File: src/rtl/riscv_pkg.sv
// Shared encodings for the RV64 pipeline memory stage: op-type bits, FSM states, lane helpers.
package riscv_pkg;

    localparam int unsigned XLEN_DEFAULT   = 64;
    localparam int unsigned ADDR_W_DEFAULT = 48;

    typedef logic [2:0] mem_op_t;

    localparam int unsigned MEM_VALID_BIT = 4;
    localparam int unsigned MEM_STORE_BIT = 3;

    localparam mem_op_t MEM_B  = 3'b000;
    localparam mem_op_t MEM_H  = 3'b001;
    localparam mem_op_t MEM_W  = 3'b010;
    localparam mem_op_t MEM_D  = 3'b011;
    localparam mem_op_t MEM_BU = 3'b100;
    localparam mem_op_t MEM_HU = 3'b101;
    localparam mem_op_t MEM_WU = 3'b110;

    typedef logic [1:0] mem_state_t;

    localparam mem_state_t IDLE = 2'd0;
    localparam mem_state_t REQ  = 2'd1;
    localparam mem_state_t WAIT = 2'd2;

    // Byte-enable pattern for a lane-0 access of 1/2/4/8 bytes.
    function automatic logic [7:0] size_be(input logic [1:0] size);
        case (size)
            2'd0:    size_be = 8'h01;
            2'd1:    size_be = 8'h03;
            2'd2:    size_be = 8'h0f;
            default: size_be = 8'hff;
        endcase
    endfunction

    // Offset bits that must be zero for a naturally aligned access.
    function automatic logic [2:0] size_low(input logic [1:0] size);
        case (size)
            2'd0:    size_low = 3'b000;
            2'd1:    size_low = 3'b001;
            2'd2:    size_low = 3'b011;
            default: size_low = 3'b111;
        endcase
    endfunction

endpackage

File: src/rtl/stage4_mem_load_align.sv
// Load data alignment: shift the returned doubleword down to the accessed lane, then extend.
module mem_load_align
    import riscv_pkg::*;
#(
    parameter int unsigned XLEN = XLEN_DEFAULT
) (
    input  logic [XLEN-1:0] rdata,
    input  logic [2:0]      addr,
    input  mem_op_t         mem_type,
    input  logic            reg_type,
    output logic [XLEN-1:0] result
);

    logic [XLEN-1:0] shifted;

    always_comb begin
        shifted = rdata >> {addr, 3'b000};
        case (mem_type)
            MEM_B:   result = {{(XLEN-8){shifted[7]}}, shifted[7:0]};
            MEM_BU:  result = {{(XLEN-8){1'b0}}, shifted[7:0]};
            MEM_H:   result = {{(XLEN-16){shifted[15]}}, shifted[15:0]};
            MEM_HU:  result = {{(XLEN-16){1'b0}}, shifted[15:0]};
            // Single-precision FP values are NaN-boxed in the 64-bit FP register file
            MEM_W:   result = reg_type ? {{(XLEN-32){1'b1}}, shifted[31:0]}
                                       : {{(XLEN-32){shifted[31]}}, shifted[31:0]};
            MEM_WU:  result = {{(XLEN-32){1'b0}}, shifted[31:0]};
            default: result = shifted;
        endcase
    end

endmodule

File: src/rtl/stage4_mem.sv
// Memory-access pipeline stage: drives the dmem handshake and forwards results to writeback.
// Optional MISALIGN_TRAP_EN: misaligned accesses trap instead of being force-aligned.
module stage4_mem
    import riscv_pkg::*;
#(
    parameter int unsigned XLEN   = XLEN_DEFAULT,
    parameter int unsigned ADDR_W = ADDR_W_DEFAULT
) (
    input  logic              clk,
    input  logic              n_reset,
    input  logic              valid_ex,
    input  logic [4:0]        rd_ex,
    input  logic [XLEN-1:0]   op_ex,
    input  logic              we_rd_ex,
    input  logic [ADDR_W-1:0] mem_addr_ex,
    input  logic              reg_type_ex,
    input  logic [4:0]        type_op_mem_ex,
    input  logic              trap_if_dec_ex,
    input  logic              trap_dec_ex,
    input  logic              trap_ex,
    output logic              stall_mem,
    output logic              valid_mem,
    output logic              we_rd_mem,
    output logic              reg_type_mem,
    output logic [4:0]        rd_mem,
    output logic [XLEN-1:0]   op_mem,
    output logic              trap_mem,
    output logic              dmem_req,
    output logic              dmem_we,
    output logic [ADDR_W-1:0] dmem_addr,
    output logic [7:0]        dmem_be,
    output logic [XLEN-1:0]   dmem_wdata,
    input  logic              dmem_gnt,
    input  logic              dmem_rvalid,
    input  logic [XLEN-1:0]   dmem_rdata
);

    mem_state_t      state_q, state_d;
    logic            up_trap, is_mem, is_store, accept_mem, complete, mis_acc;
    logic [1:0]      size;
    logic [2:0]      lane, lane_q;
    mem_op_t         type_q;
    logic [4:0]      rd_q;
    logic            we_rd_q, reg_type_q, mis_q;
    logic [XLEN-1:0] op_q, load_val;

    assign up_trap  = trap_if_dec_ex | trap_dec_ex | trap_ex;
    assign is_mem   = type_op_mem_ex[MEM_VALID_BIT];
    assign is_store = type_op_mem_ex[MEM_STORE_BIT];
    assign size     = type_op_mem_ex[1:0];

`ifdef MISALIGN_TRAP_EN
    assign mis_acc = |(mem_addr_ex[2:0] & size_low(size));
    assign lane    = mem_addr_ex[2:0];
`else
    assign mis_acc = 1'b0;
    assign lane    = mem_addr_ex[2:0] & ~size_low(size);
`endif

    assign accept_mem = (state_q == IDLE) && valid_ex && is_mem && !up_trap;
    // A trapped misaligned access sits in REQ for one cycle without requesting
    assign complete   = ((state_q == REQ) && (mis_q || (dmem_gnt && dmem_rvalid)))
                     || ((state_q == WAIT) && dmem_rvalid);
    assign stall_mem  = n_reset && (accept_mem || ((state_q != IDLE) && !complete));
    assign dmem_req   = (state_q == REQ) && !mis_q;

    always_comb begin
        state_d = state_q;
        case (state_q)
            IDLE:    if (accept_mem) state_d = REQ;
            REQ:     if (complete) state_d = IDLE;
                     else if (dmem_gnt) state_d = WAIT;
            WAIT:    if (dmem_rvalid) state_d = IDLE;
            default: state_d = IDLE;
        endcase
    end

    mem_load_align #(
        .XLEN (XLEN)
    ) u_load_align (
        .rdata    (dmem_rdata),
        .addr     (lane_q),
        .mem_type (type_q),
        .reg_type (reg_type_q),
        .result   (load_val)
    );

    always_ff @(posedge clk or negedge n_reset) begin
        if (!n_reset) begin
            state_q      <= IDLE;
            valid_mem    <= 1'b0;
            we_rd_mem    <= 1'b0;
            reg_type_mem <= 1'b0;
            rd_mem       <= '0;
            op_mem       <= '0;
            trap_mem     <= 1'b0;
            dmem_we      <= 1'b0;
            dmem_addr    <= '0;
            dmem_be      <= '0;
            dmem_wdata   <= '0;
            lane_q       <= '0;
            type_q       <= '0;
            rd_q         <= '0;
            we_rd_q      <= 1'b0;
            reg_type_q   <= 1'b0;
            op_q         <= '0;
            mis_q        <= 1'b0;
        end else begin
            state_q   <= state_d;
            valid_mem <= 1'b0;
            if (accept_mem) begin
                dmem_addr  <= {mem_addr_ex[ADDR_W-1:3], 3'b000};
                dmem_be    <= size_be(size) << lane;
                dmem_wdata <= op_ex << {lane, 3'b000};
                dmem_we    <= is_store;
                lane_q     <= lane;
                type_q     <= type_op_mem_ex[2:0];
                rd_q       <= rd_ex;
                we_rd_q    <= we_rd_ex && !is_store;
                reg_type_q <= reg_type_ex;
                op_q       <= op_ex;
                mis_q      <= mis_acc;
            end else if ((state_q == IDLE) && valid_ex) begin
                valid_mem    <= 1'b1;
                rd_mem       <= rd_ex;
                op_mem       <= op_ex;
                we_rd_mem    <= we_rd_ex;
                reg_type_mem <= reg_type_ex;
                trap_mem     <= up_trap;
            end
            if (complete) begin
                valid_mem    <= 1'b1;
                rd_mem       <= rd_q;
                reg_type_mem <= reg_type_q;
                trap_mem     <= mis_q;
                we_rd_mem    <= we_rd_q && !mis_q;
                op_mem       <= dmem_we ? op_q : load_val;
            end
        end
    end

endmodule

File: config.mk
export PLATFORM = asap7
export DESIGN_NAME = stage4_mem
export DESIGN_NICKNAME = d
export VERILOG_FILES = /design/src/rtl/riscv_pkg.sv /design/src/rtl/stage4_mem_load_align.sv /design/src/rtl/stage4_mem.sv
export SDC_FILE = /design/constraint.sdc
export NUM_CORES = 1
export LEC_CHECK = 0
export ABC_CLOCK_PERIOD_IN_PS = 920
export BUFFER_PORTS_ARGS = -buffer_cell BUFx2_ASAP7_75t_R
export CAP_MARGIN = 10
export CORE_MARGIN = 3
export CORE_UTILIZATION = 44
export CORNER = TC
export DETAILED_ROUTE_END_ITERATION = 8
export GPL_TIMING_DRIVEN = 0
export PLACE_DENSITY = 0.65
export SLEW_MARGIN = 40
export SYNTH_ARGS = -nofsm -noshare
export SYNTH_HDL_FRONTEND = slang
export SYNTH_SLANG_ARGS = --single-unit
File: constraint.sdc
# times in ps, capacitances in fF
create_clock -name clk -period 920 [get_ports clk]
set_input_delay 138 -clock clk [delete_from_list [all_inputs] [get_ports clk]]
set_output_delay 138 -clock clk [all_outputs]
set_load 1 [all_outputs]
File: asap7_excerpts/config.mk
# From asap7/config.mk (excerpt)
# A value set with ?= is a default, which the design's own settings replace.
export DONT_USE_CELLS          = *x1p*_ASAP7* *xp*_ASAP7*
export DONT_USE_CELLS          += SDF* ICG*
export PLACE_DENSITY ?= 0.60
export MIN_ROUTING_LAYER       ?= M2
export MIN_CLK_ROUTING_LAYER   ?= M4
export MAX_ROUTING_LAYER       ?= M7
File: asap7_excerpts/tech.lef
# From asap7/lef/asap7_tech_1x_201209.lef (excerpt)
LAYER M1
  TYPE ROUTING ;
  DIRECTION VERTICAL ;
  PITCH 0.036 ;
  WIDTH 0.018 ;
END M1
LAYER M2
  TYPE ROUTING ;
  DIRECTION HORIZONTAL ;
  WIDTH 0.018 ;
  PITCH 0.045 0.036 ;
END M2
LAYER M3
  TYPE ROUTING ;
  DIRECTION VERTICAL ;
  PITCH 0.036 ;
  WIDTH 0.018 ;
END M3
LAYER M4
  TYPE ROUTING ;
  DIRECTION HORIZONTAL ;
  PITCH 0.048 ;
  WIDTH 0.024 ;
END M4
LAYER M5
  TYPE ROUTING ;
  DIRECTION VERTICAL ;
  PITCH 0.048 ;
  WIDTH 0.024 ;
END M5
LAYER M6
  TYPE ROUTING ;
  DIRECTION HORIZONTAL ;
  PITCH 0.064 ;
  WIDTH 0.032 ;
END M6
LAYER M7
  TYPE ROUTING ;
  DIRECTION VERTICAL ;
  PITCH 0.064 ;
  WIDTH 0.032 ;
  TYPE ROUTING ;
  DIRECTION VERTICAL ;
END M7
# From asap7/lef/asap7sc7p5t_28_R_1x_220121a.lef (excerpt)
SITE asap7sc7p5t
  CLASS CORE ;
  SIZE 0.054 BY 0.270 ;
END asap7sc7p5t
File: asap7_excerpts/setRC.tcl
# From asap7/setRC.tcl (excerpt)
# Resistance in kohm and capacitance in fF, per um of wire. Final timing uses extracted values instead.
set_layer_rc -layer M2 -resistance 4.62311E-02 -capacitance 1.84542E-01
set_layer_rc -layer M3 -resistance 3.63251E-02 -capacitance 1.53955E-01
set_layer_rc -layer M4 -resistance 2.03083E-02 -capacitance 1.89434E-01
set_layer_rc -layer M5 -resistance 1.93005E-02 -capacitance 1.71593E-01
set_layer_rc -layer M6 -resistance 1.18619E-02 -capacitance 1.76146E-01
set_layer_rc -layer M7 -resistance 1.25311E-02 -capacitance 1.47030E-01
set_wire_rc -signal -resistance 3.23151E-02 -capacitance 1.73323E-01
set_wire_rc -clock -resistance 5.13971E-02 -capacitance 1.44549E-01
File: asap7_excerpts/cells.lib
/* Parts of the Liberty data used for synthesis and timing (excerpt, values as in the source). It
   holds, for a selection of cell families, the type with the most instances after synthesis of run
   1. Some cells of the worst setup path after synthesis of run 1 are included. Some of that path's
   arcs have their delay table, with only the index points near the path's slews and loads. All
   files have the units and conditions of the first. Other cells, attributes and tables are omitted.
   */
/* asap7/lib/NLDM/asap7sc7p5t_AO_RVT_TT_nldm_211120.lib.gz */
library (asap7sc7p5t_AO_RVT_TT_nldm_211120) {
  delay_model : table_lookup;
  capacitive_load_unit (1,ff);
  leakage_power_unit : "1pW";
  time_unit : "1ps";
  voltage_unit : "1V";
  input_threshold_pct_fall : 50;
  input_threshold_pct_rise : 50;
  nom_temperature : 25;
  nom_voltage : 0.7;
  output_threshold_pct_fall : 50;
  output_threshold_pct_rise : 50;
  slew_lower_threshold_pct_fall : 10;
  slew_lower_threshold_pct_rise : 10;
  slew_upper_threshold_pct_fall : 90;
  slew_upper_threshold_pct_rise : 90;
  operating_conditions (PVT_0P7V_25C) {
    process : 1;
    temperature : 25;
    voltage : 0.7;
  }
  cell (AO21x1_ASAP7_75t_R) {
    area : 0.08748;
    leakage_power () {
      value : 121.333;
    }
    pin (Y) {
      direction : output;
      function : "(A1 * A2) + (B)";
    }
    pin (A1) {
      direction : input;
      capacitance : 0.556025;
    }
    pin (A2) {
      direction : input;
      capacitance : 0.57002;
    }
    pin (B) {
      direction : input;
      capacitance : 0.570737;
    }
  }
}
/* asap7/lib/NLDM/asap7sc7p5t_INVBUF_RVT_TT_nldm_220122.lib.gz */
library (asap7sc7p5t_INVBUF_RVT_TT_nldm_211120) {
  cell (INVx1_ASAP7_75t_R) {
    area : 0.04374;
    leakage_power () {
      value : 51.1588;
    }
    pin (Y) {
      direction : output;
      function : "!A";
    }
    pin (A) {
      direction : input;
      capacitance : 0.619928;
    }
  }
}
/* asap7/lib/NLDM/asap7sc7p5t_OA_RVT_TT_nldm_211120.lib.gz */
library (asap7sc7p5t_OA_RVT_TT_nldm_211120) {
  lu_table_template (delay_template_7x7_x1) {
    variable_1 : input_net_transition;
    variable_2 : total_output_net_capacitance;
  }
  cell (OA211x2_ASAP7_75t_R) {
    area : 0.11664;
    pin (Y) {
      direction : output;
      function : "(A1 * B * C) + (A2 * B * C)";
      timing () {
        related_pin : "A2";
        timing_sense : positive_unate;
        timing_type : combinational;
        cell_rise (delay_template_7x7_x1) {
          index_1 ("20, 40");
          index_2 ("1.44, 2.88, 5.76");
          values ( \
            "29.9906, 34.1595, 41.0495", \
            "35.6082, 39.7212, 46.6285" \
          );
        }
      }
    }
    pin (A1) {
      direction : input;
      capacitance : 0.488092;
    }
    pin (A2) {
      direction : input;
      capacitance : 0.516908;
    }
    pin (B) {
      direction : input;
      capacitance : 0.393812;
    }
    pin (C) {
      direction : input;
      capacitance : 0.404454;
    }
  }
}
/* asap7/lib/NLDM/asap7sc7p5t_SEQ_RVT_TT_nldm_220123.lib */
library (asap7sc7p5t_SEQ_RVT_TT_nldm_220123) {
  cell (DFFASRHQNx1_ASAP7_75t_R) {
    area : 0.37908;
    leakage_power () {
      value : 288.555;
    }
    pin (QN) {
      direction : output;
      function : "IQN";
    }
    pin (CLK) {
      direction : input;
      capacitance : 0.462899;
    }
    pin (D) {
      direction : input;
      capacitance : 0.561679;
    }
    pin (RESETN) {
      direction : input;
      capacitance : 0.73979;
    }
    pin (SETN) {
      direction : input;
      capacitance : 1.07945;
    }
    ff (IQN,IQNN) {
      clear : "!SETN";
      clocked_on : "CLK";
      next_state : "!D";
      preset : "!RESETN";
    }
  }
}
/* asap7/lib/NLDM/asap7sc7p5t_SIMPLE_RVT_TT_nldm_211120.lib.gz */
library (asap7sc7p5t_SIMPLE_RVT_TT_nldm_211120) {
  lu_table_template (delay_template_7x7_x1) {
    variable_1 : input_net_transition;
    variable_2 : total_output_net_capacitance;
  }
  cell (AND2x2_ASAP7_75t_R) {
    area : 0.08748;
    pin (Y) {
      direction : output;
      function : "(A * B)";
      timing () {
        related_pin : "B";
        timing_sense : positive_unate;
        timing_type : combinational;
        cell_rise (delay_template_7x7_x1) {
          index_1 ("10, 20, 40");
          index_2 ("1.44, 2.88");
          values ( \
            "21.042, 24.6474", \
            "24.0901, 27.6689", \
            "29.1856, 32.8519" \
          );
        }
      }
    }
    pin (A) {
      direction : input;
      capacitance : 0.483326;
    }
    pin (B) {
      direction : input;
      capacitance : 0.526322;
    }
  }
  cell (NOR2x1_ASAP7_75t_R) {
    area : 0.08748;
    pin (Y) {
      direction : output;
      function : "(!A * !B)";
      timing () {
        related_pin : "B";
        timing_sense : negative_unate;
        timing_type : combinational;
        cell_rise (delay_template_7x7_x1) {
          index_1 ("20, 40");
          index_2 ("1.44, 2.88, 5.76");
          values ( \
            "15.8252, 21.623, 32.8967", \
            "20.4139, 27.8606, 39.4473" \
          );
        }
      }
    }
    pin (A) {
      direction : input;
      capacitance : 1.00136;
    }
    pin (B) {
      direction : input;
      capacitance : 1.01718;
    }
  }
  cell (OR3x1_ASAP7_75t_R) {
    area : 0.08748;
    pin (Y) {
      direction : output;
      function : "(A) + (B) + (C)";
      timing () {
        related_pin : "C";
        timing_sense : positive_unate;
        timing_type : combinational;
        cell_fall (delay_template_7x7_x1) {
          index_1 ("5, 10");
          index_2 ("2.88, 5.76");
          values ( \
            "37.4773, 47.77", \
            "38.621, 48.8835" \
          );
        }
      }
    }
    pin (A) {
      direction : input;
      capacitance : 0.591509;
    }
    pin (B) {
      direction : input;
      capacitance : 0.553062;
    }
    pin (C) {
      direction : input;
      capacitance : 0.553348;
    }
  }
}
### Cells and area after synthesis of run 1, for the excerpt's cell types

Instances and area
* DFFASRHQNx1: number 270, total area 102.352 µm²
* INVx1: number 261, total area 11.416 µm²
* AO21x1: number 250, total area 21.870 µm²
* OA211x2: number 126, total area 14.697 µm²
* AND2x2: number 68, total area 5.949 µm²
* NOR2x1: number 56, total area 4.899 µm²
* OR3x1: number 45, total area 3.937 µm²
* types not in the excerpt (26): number 792, total area 79.782 µm²
* all cells: number 1868, total area 244.900 µm²

### Worst setup path after synthesis of run 1, arc by arc

No wires, ideal clock.

* path type: input to output
* arrival at the input port: 138.0 ps

Arc by arc
* OR3x1: pins C to Y, edges fall to fall, input slew 0.0 ps, load 3.00 fF, cell delay 36.7 ps, output arrival 174.7 ps
* NOR2x1: pins B to Y, edges fall to rise, input slew 26.9 ps, load 1.52 fF, cell delay 17.8 ps, output arrival 192.5 ps
* BUFx2: pins A to Y, edges rise to rise, input slew 22.1 ps, load 5.37 fF, cell delay 31.3 ps, output arrival 223.8 ps
* AND2x2: pins B to Y, edges rise to rise, input slew 27.4 ps, load 1.07 fF, cell delay 25.0 ps, output arrival 248.9 ps
* BUFx2: pins A to Y, edges rise to rise, input slew 11.0 ps, load 5.40 fF, cell delay 27.9 ps, output arrival 276.8 ps
* BUFx2: pins A to Y, edges rise to rise, input slew 27.4 ps, load 6.99 fF, cell delay 36.1 ps, output arrival 312.8 ps
* OA211x2: pins A2 to Y, edges rise to rise, input slew 34.4 ps, load 1.00 fF, cell delay 32.8 ps, output arrival 345.6 ps

* data arrival time: 345.6 ps
* required time: 782.0 ps
* path slack: 436.4 ps

==> run_results.csv, run 1 <==
group,metric,value,unit
outcome,status,"complete, no violations",
critical_path,endpoint_kind,"output pin",
floorplan,io_pins,392,
layout,post_route_cells_drive_above_1_share,33.3,%
timing,holdWs,46.9,ps
timing,fin_crit,589,ps
placement,port_buffers,386,
grt,grt_pass1_vias,19238,
clock_network,clk_latency,86,ps
grt,grt_pass1_wl,13000,um
floorplan,start_util,44.8,%
power_and_ir_drop,ir_drop,1.78,mV
yosys,postSynthAreaPerCell,0.131,sq um
critical_path,r2r_end,"op_mem[5]$_DFFE_PN0P_",
layout,final_area,299,sq um
floorplan,die-area,876,sq um
critical_path,cp_max_fo,10,
route,drcViolationCount,0,
yosys,synth_top_cell_area_share,41.8,%
critical_path,regToRegSetupSlack,551,ps
layout,layout_common_cells,"BUFx2 (557), DFFASRHQNx1 (270), TIEHIx1 (270)",
power_and_ir_drop,internal_power,0.735,mW
route,vias,22763,
clock_network,clkTransAtPathRegs,16,ps
layout,instances_no_fill,2728,
critical_path,start_kind,"input port",
yosys,ys_async_sr_fraction,100,%
clock_network,cts_sinks,270,
clock_network,cts_tree,"done",
timing,fin_tns_setup,0,ps
clock_network,cts_max_path_buffers,3,
critical_path,cp.arrival,451,ps
timing,setup_viol,0,
yosys,ys_ff_latch,270,
timing,fin_skew,6.17,ps
clock_network,post_cts_resized,0,
floorplan,die_w,29.6,um
yosys,ys_types,33,
yosys,synth_area,245,sq um
placement,dp.cells,2702,
power_and_ir_drop,switching_share,35.4,%
yosys,seq_area_frac_synth,41.8,%
clock_network,post_cts.repair.setup_buffers,0,
yosys,synth_cells,1868,
clock_network,holdBufCountCts,0,
layout,syn_to_final_growth,22.0,%
layout,final_common_cell,"BUFx2",
timing,fmax,1.70,GHz
placement,gp_congestion,0.641,
floorplan,dieHeight,29.6,um
yosys,synthFlopType,"DFFASRHQNx1",
placement,hpwlAfterDp,7780,um
clock_network,htreeDepth,1,
timing,final_max_slew_viol_count,0,
yosys,yosys.area.top_type,"DFFASRHQNx1",
floorplan,fp.coreArea,547,sq um
power_and_ir_drop,cellPowerDensity,3810,nW/um^2
power_and_ir_drop,seqPwrFrac,36.3,%
critical_path,regToRegStartpoint,"state_q[1]$_DFFE_PN0P_",
grt,grt_max_degree,63,
critical_path,critical_path_class,"input port to output pin",
critical_path,critical-path-max-stage-delay,54,ps
grt,grt_usage,12.3,%
route,drtPass1Iterations,4,
power_and_ir_drop,power_leakage,207,nW
timing,tightest_slew,145,ps
power_and_ir_drop,p_comb_share,40.6,%
yosys,yosys-top-cells-area,"DFFASRHQNx1 (42%), AO21x1 (8.9%), AND3x1 (7.0%)",
critical_path,worstPathRequired,782,ps
placement,dp_slack,336,ps
placement,dpl_cell_area,292,sq um
min_path,hold_path_class,"input port to asynchronous set/reset pin",
timing,setup_slack,331,ps
clock_network,clock-root-buffer,"BUFx8",
route,postRouteAntennaNets,0,
timing,slew_headroom,54.6,%
power_and_ir_drop,p_clk_share,23.2,%
layout,antenna_cells,0,
critical_path,crit_slowest_cell,"BUFx2",
power_and_ir_drop,switchingPower,0.404,mW
critical_path,ff2ff_path_depth,6,
grt,grt_overflow,0,
clock_network,cts_buffers,17,
route,vias_per_cell,8.34,
timing,fin_crit_sh,64.0,%
route,post_drt_wl_per_cell,3.45,um
critical_path,crit_chain,"BUFx2 -> OR3x1 -> NOR2x1 -> BUFx2 -> AND2x2 -> BUFx2 -> BUFx2 -> OA211x2 -> BUFx2",
layout,fill_cells,3062,
timing,grt_setup_unrepaired,"no",
run,cap_viol_max_count,0,
critical_path,cpMostUsedCell,"BUFx2",
route,drtIter0Drc,708,
floorplan,rows,86,
yosys,synth_warnings,1,
layout,fin_nets,2745,
route,drt_wl_total,9420,um
timing,timing.final.hold_violations,0,
## through the flow
stage | total power, mW | utilization [%]
after global placement | 0.872 | 53.0
after global routing | 1.17 | 54.6
final | 1.14 | 54.6
after detailed placement | 0.877 | 53.4
after floorplan | 0.722 | -
after CTS | 1.14 | 54.6
## metal layers
layer | vias to the layer above | GRT usage (%) | wire [um]
M1 | 7661 | - | -
M2 | 12564 | 27.8 | 3090
M3 | 2256 | 22.7 | 4080
M4 | 270 | 5.94 | 1710
M5 | 8 | 3.83 | 509
M6 | 4 | 0.00702 | 13
M7 | - | 0.128 | 10
## cell type report
type / count / area, sq um / area share (%)
sequential: 270 / 102 / 34.3
timing repair buffer: 391 / 30.3 / 10.1
tap: 172 / 5.02 / 1.68
inverter: 263 / 11.5 / 3.86
buffer: 177 / 13.3 / 4.44
multi-input combinational: 1156 / 118 / 39.4
clock inverter: 1 / 0.350 / 0.117
tie: 273 / 11.9 / 4.00
clock buffer: 25 / 6.24 / 2.09
## power groups by stage
| stage | Sequential [mW] | Clock (mW) | Combinational (mW) |
|---|---|---|---|
| 3_5_place_dp | 0.419 | 0 | 0.458 |
| 3_3_place_gp | 0.420 | 0 | 0.452 |
| 6_report | 0.413 | 0.264 | 0.462 |
| 5_1_grt | 0.416 | 0.275 | 0.482 |
| 2_1_floorplan | 0.414 | 0 | 0.307 |
| 4_1_cts | 0.413 | 0.264 | 0.460 |
## Yosys cell counts, drive strengths merged (6+ instances only)
master / instances
DFFASRHQN: 270
INV: 263
OR2: 21
NOR2: 56
AO222: 8
AO21: 250
OA21: 25
OA222: 6
NAND2: 79
OR5: 17
AND2: 68
AO221: 72
OR3: 45
AO32: 18
BUF: 177
AND4: 9
OR4: 23
AO22: 41
AND3: 195
OA211: 126
AOI21: 70
OAI21: 10
AOI211: 14
## cell families after synthesis
family | share of synthesized area, %
AO/OA/AOI/OAI | 29.3
other | 0.0357
AND/OR/NAND/NOR | 18.8
buffers and inverters | 10.1
flip-flops | 41.8
## sequential cells by signal, indices dropped and copies added (netlist names), 2 cells and up
| signal | count |
|---|---|
| type_q | 3 |
| rd_q | 5 |
| rd_mem | 5 |
| lane_q | 3 |
| state_q | 2 |
| op_mem | 64 |
| op_q | 64 |
| dmem_be | 8 |
| dmem_wdata | 64 |
| dmem_addr | 45 |
## worst max-delay path by stage
| stage | from | depth (start not counted) | slack (ps) | endpoint |
|---|---|---|---|---|
| floorplan | trap_dec_ex | 7 | 436 | stall_mem |
| global placement | n_reset | 3 | -44 | stall_mem |
| detailed placement | trap_dec_ex | 9 | 336 | stall_mem |
| CTS | trap_dec_ex | 9 | 335 | stall_mem |
| global route | trap_dec_ex | 9 | 325 | stall_mem |
| finish | trap_dec_ex | 9 | 331 | stall_mem |
## critical path, delay by kind of cell
| family | cells | cell delay [ps] |
|---|---|---|
| buf+inv | 5 | 168 |
| compound gates | 1 | 40 |
| simple gates | 3 | 98 |
Power figures use the tool's default switching activity.
==> run 2, diff against run 1 <==
--- a/config.mk
+++ b/config.mk
@@ -5,7 +5,7 @@
 export SDC_FILE = /design/constraint.sdc
 export NUM_CORES = 1
 export LEC_CHECK = 0
-export ABC_CLOCK_PERIOD_IN_PS = 920
+export ABC_CLOCK_PERIOD_IN_PS = 495
 export BUFFER_PORTS_ARGS = -buffer_cell BUFx2_ASAP7_75t_R
 export CAP_MARGIN = 10
 export CORE_MARGIN = 3
@@ -13,7 +13,7 @@
 export CORNER = TC
 export DETAILED_ROUTE_END_ITERATION = 8
 export GPL_TIMING_DRIVEN = 0
-export PLACE_DENSITY = 0.65
+export PLACE_DENSITY = 0.68
 export SLEW_MARGIN = 40
 export SYNTH_ARGS = -nofsm -noshare
 export SYNTH_HDL_FRONTEND = slang
==> constraint.sdc (replaced) <==
# times in ps, capacitances in fF
create_clock -name clk -period 495 [get_ports clk]
set_input_delay 74.25 -clock clk [delete_from_list [all_inputs] [get_ports clk]]
set_output_delay 74.25 -clock clk [all_outputs]
set_load 1 [all_outputs]
==> run_results.csv, run 2 (synthesized netlist as in run 1, its figures left out) <==
group,metric,value,unit
route,top_layer_used,"M6",
min_path,min-delay-start,"type_op_mem_ex[2]",
layout,reg_top3,"dmem_wdata x64, op_mem x64, op_q x64",
clock_network,clk_latency,87,ps
floorplan,dieHeight,29.6,um
timing,fin_tns_setup,0,ps
timing,slew_headroom,55.8,%
layout,layout_common_cells,"BUFx2 (561), DFFASRHQNx1 (270), TIEHIx1 (270)",
min_path,hold_path_class,"input port to flop",
route,wl_m2,2930,um
clock_network,cts_buffers,17,
clock_network,cts_sinks,270,
clock_network,cts_max_path_buffers,3,
critical_path,worstPathRequired,421,ps
layout,final_area,299,sq um
route,drcViolationCount,0,
floorplan,die_w,29.6,um
timing,timing.final.hold_violations,0,
placement,hpwlAfterDp,7680,um
clock_network,clkTransAtPathRegs,16,ps
timing,final_max_slew_viol_count,0,
layout,final_core_util,54.7,%
clock_network,clock-root-buffer,"BUFx8",
run,cap_viol_max_count,0,
layout,syn_to_final_growth,22.1,%
route,post_drt_wl_per_cell,3.41,um
grt,grt_usage,12.1,%
placement,port_buffers,386,
critical_path,critical_path_class,"flop to output pin",
layout,fin_nets,2748,
layout,antenna_cells,0,
power_and_ir_drop,cellPowerDensity,7110,nW/um^2
route,drtPass1Iterations,5,
power_and_ir_drop,power_leakage,208,nW
grt,grt_overflow,0,
floorplan,start_util,44.8,%
min_path,hold_path_depth,2,
floorplan,fp.coreArea,547,sq um
timing,grt_setup_unrepaired,"no",
power_and_ir_drop,power,2.12,mW
route,drt_wl_total,9310,um
critical_path,cp.arrival,397,ps
outcome,status,"complete, no violations",
timing,tightest_slew,141,ps
layout,fill_cells,2971,
clock_network,htreeDepth,1,
route,wl_m4,1880,um
grt,grt_max_degree,58,
grt,grt_pass1_wl,12900,um
timing,fin_skew,8.54,ps
critical_path,r2r_end,"op_mem[4]$_DFFE_PN0P_",
route,drtIter0Drc,756,
route,vias,22930,
placement,dpl_cell_area,292,sq um
critical_path,regToRegSetupSlack,128,ps
route,postRouteAntennaNets,0,
critical_path,ff2ff_path_depth,6,
min_path,hold-path-endpoint,"type_q[2]$_DFFE_PN0P_",
critical_path,start_kind,"flop",
layout,final_common_cell,"BUFx2",
placement,gp_congestion,0.640,
route,wl_m3,3950,um
route,vias_per_cell,8.39,
clock_network,post_cts_resized,0,
timing,fmax,2.12,GHz
clock_network,cts_tree,"done",
layout,post_route_cells_drive_above_1_share,33.5,%
grt,grt_pass1_vias,19082,
critical_path,endpoint_kind,"output pin",
timing,fin_crit_sh,95.3,%
floorplan,die-area,876,sq um
floorplan,io_pins,392,
timing,fin_crit,472,ps
critical_path,regToRegStartpoint,"state_q[1]$_DFFE_PN0P_",
floorplan,rows,86,
timing,holdWs,8.76,ps
critical_path,cp_max_fo,10,
power_and_ir_drop,ir_drop,3.46,mV
timing,setup_viol,0,
## run 2: area by class of cell
cell class                      count  area [sq um]  share of cell area [%]
Timing Repair Buffer              394          30.6                    10.3
Clock inverter                      3         0.350                   0.117
Clock buffer                       25          6.20                    2.07
Buffer                            177          13.3                    4.44
Sequential cell                   270           102                    34.2
Tie cell                          273          11.9                    3.99
Inverter                          263          11.5                    3.86
Multi-Input combinational cell   1156           118                    39.4
Tap cell                          172          5.02                    1.68
## run 2: how the worst max path moves through the flow
stage | slack, ps | end | start
5_1_grt | 13 | stall_mem | state_q[1]$_DFFE_PN0P_
3_3_place_gp | -345 | stall_mem | n_reset
2_1_floorplan | 139 | stall_mem | trap_dec_ex
3_5_place_dp | 39 | stall_mem | trap_dec_ex
6_report | 23 | stall_mem | state_q[1]$_DFFE_PN0P_
4_1_cts | 24 | stall_mem | state_q[1]$_DFFE_PN0P_
## run 2: timing repair
item / 4_1_cts / 5_1_grt
hold buffers: 3 / 0
endpoints found under the hold margin: 25 / 0
setup buffers: 0 / 0
## run 2: power breakdown
| part | total (mW) | switching (mW) | internal [mW] | leakage (nW) |
|---|---|---|---|---|
| registers | 0.767 | 0.0646 | 0.703 | 45.6 |
| clock network | 0.499 | 0.235 | 0.264 | 9.94 |
| logic | 0.859 | 0.457 | 0.402 | 153 |
## run 2: metrics by stage
stage,instances,setup WS (ps)
5_1_grt,2733,12.9
2_1_floorplan,2139,139
3_5_place_dp,2702,39.3
3_3_place_gp,2697,-345
6_report,2733,23.4
4_1_cts,2733,23.5
## run 2: critical path: stages, from the launching register on
cell and delay [ps]:
DFFASRHQNx1 74, AND3x1 52, AND2x2 28, BUFx2 37, BUFx2 54, OA211x2 39, BUFx2 21
## run 2: routing by layer
layer	up-vias	track usage, %
M1	7669	-
M3	2602	22.3
M5	4	4.10
M6	0	0
M7	-	0
M2	12346	27.3
M4	309	6.21
==> run 3, diff against run 2 <==
--- a/config.mk
+++ b/config.mk
@@ -8,12 +8,14 @@
 export ABC_CLOCK_PERIOD_IN_PS = 495
 export BUFFER_PORTS_ARGS = -buffer_cell BUFx2_ASAP7_75t_R
 export CAP_MARGIN = 10
+export CELL_PAD_IN_SITES_DETAIL_PLACEMENT = 1
+export CELL_PAD_IN_SITES_GLOBAL_PLACEMENT = 2
 export CORE_MARGIN = 3
-export CORE_UTILIZATION = 44
+export CORE_UTILIZATION = 33
 export CORNER = TC
 export DETAILED_ROUTE_END_ITERATION = 8
 export GPL_TIMING_DRIVEN = 0
-export PLACE_DENSITY = 0.68
+export PLACE_DENSITY = 0.77
 export SLEW_MARGIN = 40
 export SYNTH_ARGS = -nofsm -noshare
 export SYNTH_HDL_FRONTEND = slang
==> run_results.csv, run 3 (synthesized netlist as in run 1, its figures left out) <==
group,metric,value,unit
timing,fin_crit,462,ps
floorplan,die_w,33.2,um
floorplan,rows,100,
route,drcViolationCount,0,
layout,seqCellArea,102,sq um
layout,fill_cells,4885,
layout,post_route_cells_drive_above_1_share,33.5,%
timing,fin_crit_sh,93.3,%
layout,final_common_cell,"BUFx2",
critical_path,crit_chain,"AND3x1 -> AND2x2 -> BUFx2 -> BUFx2 -> OA211x2 -> BUFx2",
critical_path,start_kind,"flop",
critical_path,critical_path_class,"flop to output pin",
grt,grt_overflow,0,
critical_path,cp_max_fo,10,
clock_network,clock-root-buffer,"BUFx8",
outcome,status,"complete, no violations",
placement,port_buffers,386,
timing,slew_headroom,57.5,%
power_and_ir_drop,power,2.19,mW
floorplan,dieHeight,33.2,um
timing,fin_skew,7.24,ps
floorplan,die-area,1100,sq um
critical_path,endpoint_kind,"output pin",
floorplan,io_pins,392,
floorplan,fp.coreArea,735,sq um
clock_network,cts_max_path_buffers,3,
clock_network,cts_tree,"done",
placement,dpl_cell_area,295,sq um
power_and_ir_drop,cellPowerDensity,7230,nW/um^2
critical_path,cpMostUsedCell,"BUFx2",
timing,holdWs,8.10,ps
timing,tightest_slew,136,ps
grt,grt_max_degree,58,
route,vias_per_cell,8.11,
layout,syn_to_final_growth,23.5,%
clock_network,htreeDepth,1,
critical_path,cp.buffers_inverters,3,
timing,setup_viol,0,
clock_network,cts_buffers,18,
grt,grt_pass1_wl,14500,um
critical_path,crit_slowest_cell,"DFFASRHQNx1",
critical_path,cp.arrival,388,ps
critical_path,critical-path-max-stage-delay,75,ps
grt,grt_usage,10.9,%
power_and_ir_drop,ir_drop,3.57,mV
route,post_drt_wl_per_cell,3.78,um
route,postRouteAntennaNets,0,
timing,timing.final.hold_violations,0,
min_path,hold_path_class,"input port to flop",
placement,gp_congestion,0.624,
route,drtIter0Drc,629,
floorplan,start_util,33.3,%
route,drtPass1Iterations,4,
timing,final_max_slew_viol_count,0,
timing,fmax,2.17,GHz
layout,multiInputGateArea,118,sq um
critical_path,critical-path-top-delay-family,"buffers and inverters",
timing,grt_setup_unrepaired,"no",
layout,antenna_cells,0,
layout,reg_top3,"dmem_wdata x64, op_mem x64, op_q x64",
layout,layout_common_cells,"BUFx2 (558), DFFASRHQNx1 (270), TIEHIx1 (270)",
critical_path,worstPathRequired,421,ps
layout,fin_nets,2747,
layout,final_area,302,sq um
clock_network,post_cts_resized,0,
clock_network,clk_latency,89,ps
power_and_ir_drop,power_leakage,209,nW
placement,hpwlAfterDp,8690,um
clock_network,clkTransAtPathRegs,18,ps
clock_network,cts_sinks,270,
critical_path,regToRegSetupSlack,130,ps
route,vias,22816,
grt,grt_pass1_vias,20079,
route,drt_wl_total,10600,um
run,cap_viol_max_count,0,
==> run 3: cell count changes in the layout (fill, tap and decap cells not counted), sizes merged <==
cell	previous run	this run
CKINVDC	0	2
==> run 3: tightest hold or removal path: stages <==
cell     delay, ps
BUFx2           15
OR3x1           16
OAI21x1          8
==> run 3: final cells by class <==
class                           count  area share, %
Buffer                            176           4.36
Clock buffer                       27           2.28
Clock inverter                      5          0.318
Inverter                          263           3.81
Multi-Input combinational cell   1156           38.9
Sequential cell                   270           33.8
Tap cell                          251           2.42
Tie cell                          273           3.95
Timing Repair Buffer              393           10.1
==> run 3: through the flow <==
step	util (%)	worst slack [ps]	cells	TNS (ps)
finish	41.2	33.2	2814	0
global route	41.2	10.9	2814	0
CTS	41.2	10.7	2815	0
detailed placement	40.1	47.8	2781	0
global placement	39.8	-380	2776	-22013
floorplan	-	139	2139	0
==> run 3: routing by layer <==
metal	part of all wire, %	routed length, um	up-vias	GRT usage, %
M7	0	0	-	0
M6	0.0094	1	0	0
M5	7.3	773	4	4.64
M4	13	1430	335	4.36
M3	43	4600	1894	20.2
M2	36	3840	12913	24.6
M1	-	-	7670	-
==> run 3: report_power, final <==
group | internal (mW) | leakage [nW] | switching [mW]
logic | 0.402 | 152 | 0.469
clock network | 0.297 | 11.4 | 0.251
registers | 0.703 | 45.6 | 0.0647
total | 1.40 | 209 | 0.785
==> run 3: what timing repair did <==
item | in CTS | in global routing
setup buffers | 0 | 0
hold buffers | 2 | 0
hold endpoints to repair | 5 | 0
setup endpoints to repair | 0 | 1
==> run 3: final timing paths <==
check / startpoint / to / cells after the start
worst max-delay path: state_q[1]$_DFFE_PN0P_ / stall_mem / 6
worst min-delay path: type_op_mem_ex[3] / we_rd_q$_DFFE_PN0P_ / 3
worst max register to register: state_q[1]$_DFFE_PN0P_ / rd_mem[4]$_DFFE_PN0P_ / 6
worst min register to register: we_rd_q$_DFFE_PN0P_ / we_rd_q$_DFFE_PN0P_ / 1
max in group asynchronous: n_reset / op_mem[42]$_DFFE_PN0P_ / 4
min in group asynchronous: n_reset / dmem_wdata[9]$_DFFE_PN0P_ / 3
